<file path="config.mk">
export PLATFORM = asap7
export DESIGN_NAME = gauss_jordan_sequencer
export DESIGN_NICKNAME = d
export VERILOG_FILES = /design/src/rtl/gauss_jordan_sequencer.sv
export SDC_FILE = /design/constraint.sdc
export NUM_CORES = 1
export LEC_CHECK = 0
export ABC_AREA = 0
export BUFFER_PORTS_ARGS = -buffer_cell BUFx2_ASAP7_75t_R
export CAP_MARGIN = 20
export CORE_ASPECT_RATIO = 0.5
export CORE_UTILIZATION = 25
export CORNER = WC
export CTS_BUF_LIST = BUFx4_ASAP7_75t_R BUFx8_ASAP7_75t_R
export DETAILED_ROUTE_END_ITERATION = 12
export GPL_TIMING_DRIVEN = 0
export PLACE_DENSITY = 0.54
export SYNTH_ARGS = -nofsm -noshare
export SYNTH_HDL_FRONTEND = slang
export SYNTH_SLANG_ARGS = --single-unit
</file>
<file path="constraint.sdc">
# times in ps, capacitances in fF
create_clock -name clk -period 410 [get_ports clk]
set_input_delay 20.5 -clock clk [delete_from_list [all_inputs] [get_ports clk]]
set_output_delay 20.5 -clock clk [all_outputs]
set_load 3 [all_outputs]
</file>
<file path="src/rtl/gauss_jordan_sequencer.sv">
// Gauss-Jordan control sequencer: walks the augmented matrix [A | I] and
// issues LOADP / NORM / LOADF / ELIM operations one at a time over a
// valid/ready handshake. A zero pivot aborts the sequence with a sticky
// singular flag. No row swapping is attempted.
module gauss_jordan_sequencer #(
  parameter int N     = 3,
  parameter int IDX_W = 2
) (
  input  logic             clk,
  input  logic             rst,
  input  logic             start,
  output logic             busy,
  output logic             done,
  output logic             singular,
  output logic             op_valid,
  input  logic             op_ready,
  output logic [1:0]       op_code,
  output logic [IDX_W-1:0] op_k,
  output logic [IDX_W-1:0] op_i,
  output logic [IDX_W:0]   op_j,
  input  logic             pivot_zero
);

  typedef enum logic [2:0] {
    S_IDLE,
    S_PIVOT,
    S_NORM,
    S_FACT,
    S_ELIM,
    S_FIN
  } state_t;

  localparam logic [1:0] OP_LOADP = 2'd0;
  localparam logic [1:0] OP_NORM  = 2'd1;
  localparam logic [1:0] OP_LOADF = 2'd2;
  localparam logic [1:0] OP_ELIM  = 2'd3;

  localparam logic [IDX_W:0]   J_LAST = (IDX_W+1)'(2*N-1);
  localparam logic [IDX_W-1:0] K_LAST = IDX_W'(N-1);
  localparam logic [IDX_W:0]   N_ROWS = (IDX_W+1)'(N);

  state_t           state, state_nxt;
  logic [IDX_W-1:0] k, k_nxt;
  logic [IDX_W-1:0] i, i_nxt;
  logic [IDX_W:0]   j, j_nxt;
  logic             singular_nxt;

  logic [IDX_W:0]   first_row;
  logic [IDX_W:0]   next_row;
  logic             first_found;
  logic             next_found;

  // Smallest row index >= from that is not the pivot row. The result is one
  // bit wider than a row index so running off the end (== N) is detectable.
  function automatic logic [IDX_W:0] row_skip_pivot(input logic [IDX_W:0]   from,
                                                    input logic [IDX_W-1:0] piv);
    logic [IDX_W:0] cand;
    cand = from;
    if (cand == {1'b0, piv}) cand = cand + (IDX_W+1)'(1);
    return cand;
  endfunction

  // Candidate target rows for the first and the following elimination passes.
  always_comb begin
    first_row   = row_skip_pivot('0, k);
    next_row    = row_skip_pivot({1'b0, i} + (IDX_W+1)'(1), k);
    first_found = (first_row < N_ROWS);
    next_found  = (next_row < N_ROWS);
  end

  // State and index registers; everything here is control, so all of it resets.
  always_ff @(posedge clk) begin
    if (rst) begin
      state    <= S_IDLE;
      k        <= '0;
      i        <= '0;
      j        <= '0;
      singular <= 1'b0;
    end else begin
      state    <= state_nxt;
      k        <= k_nxt;
      i        <= i_nxt;
      j        <= j_nxt;
      singular <= singular_nxt;
    end
  end

  // Next-state and index update; the sequence only moves on an accepted op.
  always_comb begin
    state_nxt    = state;
    k_nxt        = k;
    i_nxt        = i;
    j_nxt        = j;
    singular_nxt = singular;
    unique case (state)
      S_IDLE: begin
        if (start) begin
          singular_nxt = 1'b0;
          k_nxt        = '0;
          i_nxt        = '0;
          j_nxt        = '0;
          state_nxt    = S_PIVOT;
        end
      end
      S_PIVOT: begin
        if (op_ready) begin
          if (pivot_zero) begin
            singular_nxt = 1'b1;
            state_nxt    = S_FIN;
          end else begin
            j_nxt     = '0;
            state_nxt = S_NORM;
          end
        end
      end
      S_NORM: begin
        if (op_ready) begin
          if (j == J_LAST) begin
            if (first_found) begin
              i_nxt     = first_row[IDX_W-1:0];
              state_nxt = S_FACT;
            end else if (k == K_LAST) begin
              state_nxt = S_FIN;
            end else begin
              k_nxt     = k + IDX_W'(1);
              state_nxt = S_PIVOT;
            end
          end else begin
            j_nxt = j + (IDX_W+1)'(1);
          end
        end
      end
      S_FACT: begin
        if (op_ready) begin
          j_nxt     = '0;
          state_nxt = S_ELIM;
        end
      end
      S_ELIM: begin
        if (op_ready) begin
          if (j != J_LAST) begin
            j_nxt = j + (IDX_W+1)'(1);
          end else if (next_found) begin
            i_nxt     = next_row[IDX_W-1:0];
            state_nxt = S_FACT;
          end else if (k == K_LAST) begin
            state_nxt = S_FIN;
          end else begin
            k_nxt     = k + IDX_W'(1);
            state_nxt = S_PIVOT;
          end
        end
      end
      S_FIN: begin
        state_nxt = S_IDLE;
      end
      default: begin
        state_nxt = S_IDLE;
      end
    endcase
  end

  // Operation fields come straight from registers, so they stay stable while
  // the datapath stalls. LOADP/NORM address the pivot row; LOADP/LOADF read
  // the pivot column.
  always_comb begin
    op_valid = 1'b0;
    busy     = 1'b0;
    done     = 1'b0;
    op_code  = OP_LOADP;
    op_k     = k;
    op_i     = i;
    op_j     = j;
    unique case (state)
      S_PIVOT: begin
        op_valid = 1'b1;
        busy     = 1'b1;
        op_code  = OP_LOADP;
        op_i     = k;
        op_j     = {1'b0, k};
      end
      S_NORM: begin
        op_valid = 1'b1;
        busy     = 1'b1;
        op_code  = OP_NORM;
        op_i     = k;
      end
      S_FACT: begin
        op_valid = 1'b1;
        busy     = 1'b1;
        op_code  = OP_LOADF;
        op_j     = {1'b0, k};
      end
      S_ELIM: begin
        op_valid = 1'b1;
        busy     = 1'b1;
        op_code  = OP_ELIM;
      end
      S_FIN: begin
        done = 1'b1;
      end
      default: begin
        op_valid = 1'b0;
      end
    endcase
  end

endmodule

</file>
### Word level (Yosys, flattened, before mapping)

Index checks and enable logic that the tools add are counted.

* register bits: 11
* bits in latches: 0
* bits in writable memories: 0
* bits in read-only memories: 0
* output and inout bits: 13
* word-level logic and storage cells: 96
* memories: 0

* add/sub/neg operators: 4
* $mul: 0
* divide/modulo/power cells: 0
* magnitude comparators: 2
* equal/unequal tests: 24
* shift-type cells: 0
* mux-type cells: 48
* bitwise logic cells: 0
* reduce and logical (&&, ||, !) cells: 13

Operators with widths (count)
* 3-bit 2-to-1 mux: 21
* 2-bit 2-to-1 mux: 15
* 2-bit inequality test, second input constant: 15
* 3-bit one-hot mux with 5 select lines: 2
* 2-bit one-hot mux with 3 select lines: 3
* 8-bit AND reduction: 2
* 3-bit == test, second input constant: 3
* 9-bit AND reduction: 1
* 7-bit AND reduction: 1
* 3-bit by 1-bit adder with 3-bit output, second input constant: 2
* 3-bit by 2-bit == test with 1-bit output, second input constant: 2
* 3-bit by 2-bit less-than comparator with 1-bit output, second input constant: 2
* 1-bit 2-to-1 mux: 6
* 5-bit nonzero test: 1
* 4-bit AND reduction: 1
* 2-bit OR reduction: 2
* 4-bit OR reduction: 1
* 2-bit by 1-bit adder with 3-bit output, second input constant: 1
* 3-bit by 1-bit == test with 1-bit output, second input constant: 1
* 3-bit by 2-bit == test with 1-bit output: 1
* 3-bit zero test: 1
* 3-bit inequality test, second input constant: 1
* 3-bit nonzero test: 1
* 2-bit by 1-bit adder with 2-bit output, second input constant: 1
* 4 further kinds: 4

### Longest topological paths before layout

* depth after elaboration: 8
* mapped depth: 7
* mapped depth without buffers: 6

### Worst setup path before layout

Ideal clock, no wire load.

* path kind: reg2reg
* start: register j[0]
* end: register i[0]
* library setup time: 7.9 ps
* arrival: 383.9 ps
* data required time: 402.1 ps
* path slack: 18.2 ps
* cell stages (with the launch flop): 7
* path buffers: 1
* cells stage by stage: DFFHQNx1 OR2x2 OR3x1 OR4x1 AO221x1 OA211x2 BUFx6f

* longest elaborated chain between the ends: 3

Ends and longest elaborated chain
* start: declaration: RTL line 45 `logic [IDX_W:0] j, j_nxt;`
* start signal: assignment: RTL line 83 `j <= j_nxt;`
* 3-bit inequality test or 3-bit == test (tied branches): RTL line 141, 118
* 2-bit inequality test (no source line)
* 8-bit AND reduction (no source line) (*)
* end signal: assignment: RTL line 82 `i <= i_nxt;`
* end: declaration: RTL line 44 `logic [IDX_W-1:0] i, i_nxt;`

Mark *: on every way between the ends. The rest lies on a longest branch, timed or not.
A chain may end at the register's enable or synchronous reset.

### Final worst setup path

* start: register j[2]
* end: register i[0]

The elaborated chain is that of the path after synthesis.

==> flow_summary.json <==
{
  "clk_path_buf_depth": 2,
  "cts_tree": "built",
  "post-route-min-period_ps": 404,
  "die_area_um2": 94.7,
  "hold_viol_final": 0,
  "start_kind": "register",
  "crit_start": "j[2]",
  "status": "completed",
  "start_util": 0.264,
  "wl_m4_um": 16,
  "dr.max_layer_used": "M5",
  "r2r_start": "j[2]",
  "max_clock_freq_mhz": 2470,
  "path_clk_slew_ps": 26,
  "rrSetupSlack_ps": 6,
  "finalPower_mw": 0.193,
  "combinationalPowerShare": 0.691,
  "drive_gt1_frac": 0.485,
  "max_slew_margin": 0.715,
  "rows": 19,
  "dr_wl_m3_um": 152,
  "layout_setup_ws_ps": 5.93,
  "reg2regPathDepth": 6,
  "place_area_um2": 16.9,
  "grt.total_usage": 0.0439,
  "numCtsBuffers": 3,
  "die_h_um": 7.40,
  "h-tree-depth": 1,
  "dr_total_vias": 1315,
  "holdWs_ps": 18.2,
  "swShare": 0.413,
  "clock-root-buffer": "BUFx4",
  "multi_input_area_um2": 9.54,
  "dp_hpwl_um": 241,
  "grt_pass1_wl_um": 523,
  "power_frac_clock": 0.121,
  "synthesis.instances": 129,
  "final_cells": 201,
  "place_ws_ps": 2.71,
  "grt_pass1_vias": 1177,
  "tightest_slew_ps": 91.3,
  "crit_required_ps": 480,
  "tns_ps": 0,
  "design.core.area_um2": 55.1,
  "synth_cell_type_count": 28,
  "p_switching_mw": 0.0797,
  "crit_type": "reg2reg",
  "yosysWarnings": 1,
  "antenna_left": 0,
  "seqCellArea_um2": 3.21,
  "synth_area_per_cell_um2": 0.113,
  "post-route-drc-count": 0,
  "netlist_area_um2": 14.6,
  "overflow": 0,
  "hold-path-endpoint": "singular",
  "synthesis.nets": 134,
  "vdd_drop_max_mv": 2.02,
  "fin_worst_skew_ps": 2.56,
  "final_cell_mix": "BUFx2, INVx1, NAND2x1, AO21x1, DFFHQNx1",
  "wl_per_cell_um": 1.64,
  "utilization": 0.334,
  "cap_viol_max_count": 0,
  "drtPass1Iterations": 2,
  "gp_congestion": 0.501,
  "min_period_over_period": 0.986,
  "drt_iter0_drc": 12,
  "numPortBuffers": 16,
  "cp_max_fo": 4,
  "setup_viol": 0,
  "layout_commonest_cell": "BUFx2",
  "routedLengthm2_um": 143,
  "insertedDiodeCount": 0,
  "grt_max_degree": 11,
  "crit_arrival_ps": 474,
  "seq_area_frac_synth": 0.220,
  "clk_latency_ps": 70,
  "p_int_mw": 0.113,
  "power_density_nw_per_um2": 10500,
  "fin_nets": 169,
  "r2r_end": "i[0]",
  "min-delay-path-class": "in2reg",
  "power_frac_seq": 0.188,
  "die_w_um": 12.8,
  "hp-start": "pivot_zero",
  "yosys_register_bits": 11,
  "leakage_nw": 248,
  "viasPerCell": 6.54,
  "cts_sinks": 11,
  "setup.worst_path.end_class": "register",
  "slew_viol_final": 0,
  "dp_cells": 183,
  "area_delta_synth_final_pct": 26.4,
  "wl_um": 329,
  "io_pins": 18,
  "min_path_cells": 3,
  "stdcell_area_um2": 18.4,
  "fill_cells": 290
}
[routing by layer]
metal,up-vias,GRT usage
M5,0,0.0215
M4,16,0.0122
M6,0,0
M1,520,-
M3,66,0.0848
M2,713,0.0965
M7,-,0
[power groups by stage]
stage	combinational, mW	sequential [mW]	clock (mW)
2_1_floorplan	0.102	0.0379	0
3_3_place_gp	0.124	0.0386	0
3_5_place_dp	0.124	0.0386	0
4_1_cts	0.129	0.0365	0.0235
5_1_grt	0.139	0.0366	0.0245
6_report	0.133	0.0363	0.0233
[cell type report]
cell class                      instances  share of cell area
Multi-Input combinational cell         91               0.517
Sequential cell                        11               0.174
Timing Repair Buffer                   30               0.120
Buffer                                 11              0.0625
Tap cell                               38              0.0601
Inverter                               16              0.0435
Clock buffer                            4              0.0222
[critical path, cell delays in order (launching register included)]
cell	delay, ps
DFFHQNx1	95
OR2x2	48
OR3x1	51
OR4x1	76
AO221x1	51
OA211x2	55
BUFx6f	27
[timing repair]
item                                   CTS  global route
setup buffers                            4             7
gates cloned                             0             0
pin swaps                                0             0
setup endpoints to repair                4             4
endpoints found under the hold margin    3             0
resized for setup                        1             3
hold buffers                             3             0
[worst max path at each step]
stage	cells after the start	slack, ps	end
2_1_floorplan	6	18	i[0]
6_report	6	6	i[0]
3_3_place_gp	6	2	i[0]
3_5_place_dp	6	3	i[0]
4_1_cts	5	0.6	op_i[1]
5_1_grt	6	-0.6	i[0]
[synth_stat cells (all sizes together)]
library cell | count | share of area
AND2 | 3 | 0.018
AND3 | 8 | 0.048
AND4 | 5 | 0.035
AND5 | 1 | 0.0080
AO21 | 11 | 0.066
AO22 | 2 | 0.018
AO221 | 1 | 0.010
AO31 | 2 | 0.032
AO32 | 2 | 0.016
AOI21 | 6 | 0.048
BUF | 11 | 0.075
DFFHQN | 11 | 0.22
INV | 16 | 0.055
NAND2 | 12 | 0.072
NOR2 | 2 | 0.012
OA21 | 10 | 0.070
OA211 | 6 | 0.048
OA31 | 1 | 0.015
OAI21 | 2 | 0.016
OR2 | 3 | 0.018
OR3 | 10 | 0.060
OR4 | 1 | 0.0070
XOR2 | 3 | 0.033
[cell families (layout without fill, tap and decap cells)]
| logic type | after synthesis | after routing | share of synthesized area |
|---|---|---|---|
| buffers and inverters | 27 | 61 | 0.130 |
| XOR/XNOR | 3 | 3 | 0.0330 |
| AO/OA/AOI/OAI | 43 | 43 | 0.339 |
| flip-flops | 11 | 11 | 0.220 |
| AND/OR/NAND/NOR | 45 | 45 | 0.278 |
[sequential cells by signal, indices dropped and copies added (netlist names)]
register	flops
j	3
state	3
i	2
op_k	2
singular	1
No activity file was read; power rests on OpenSTA's default activity.
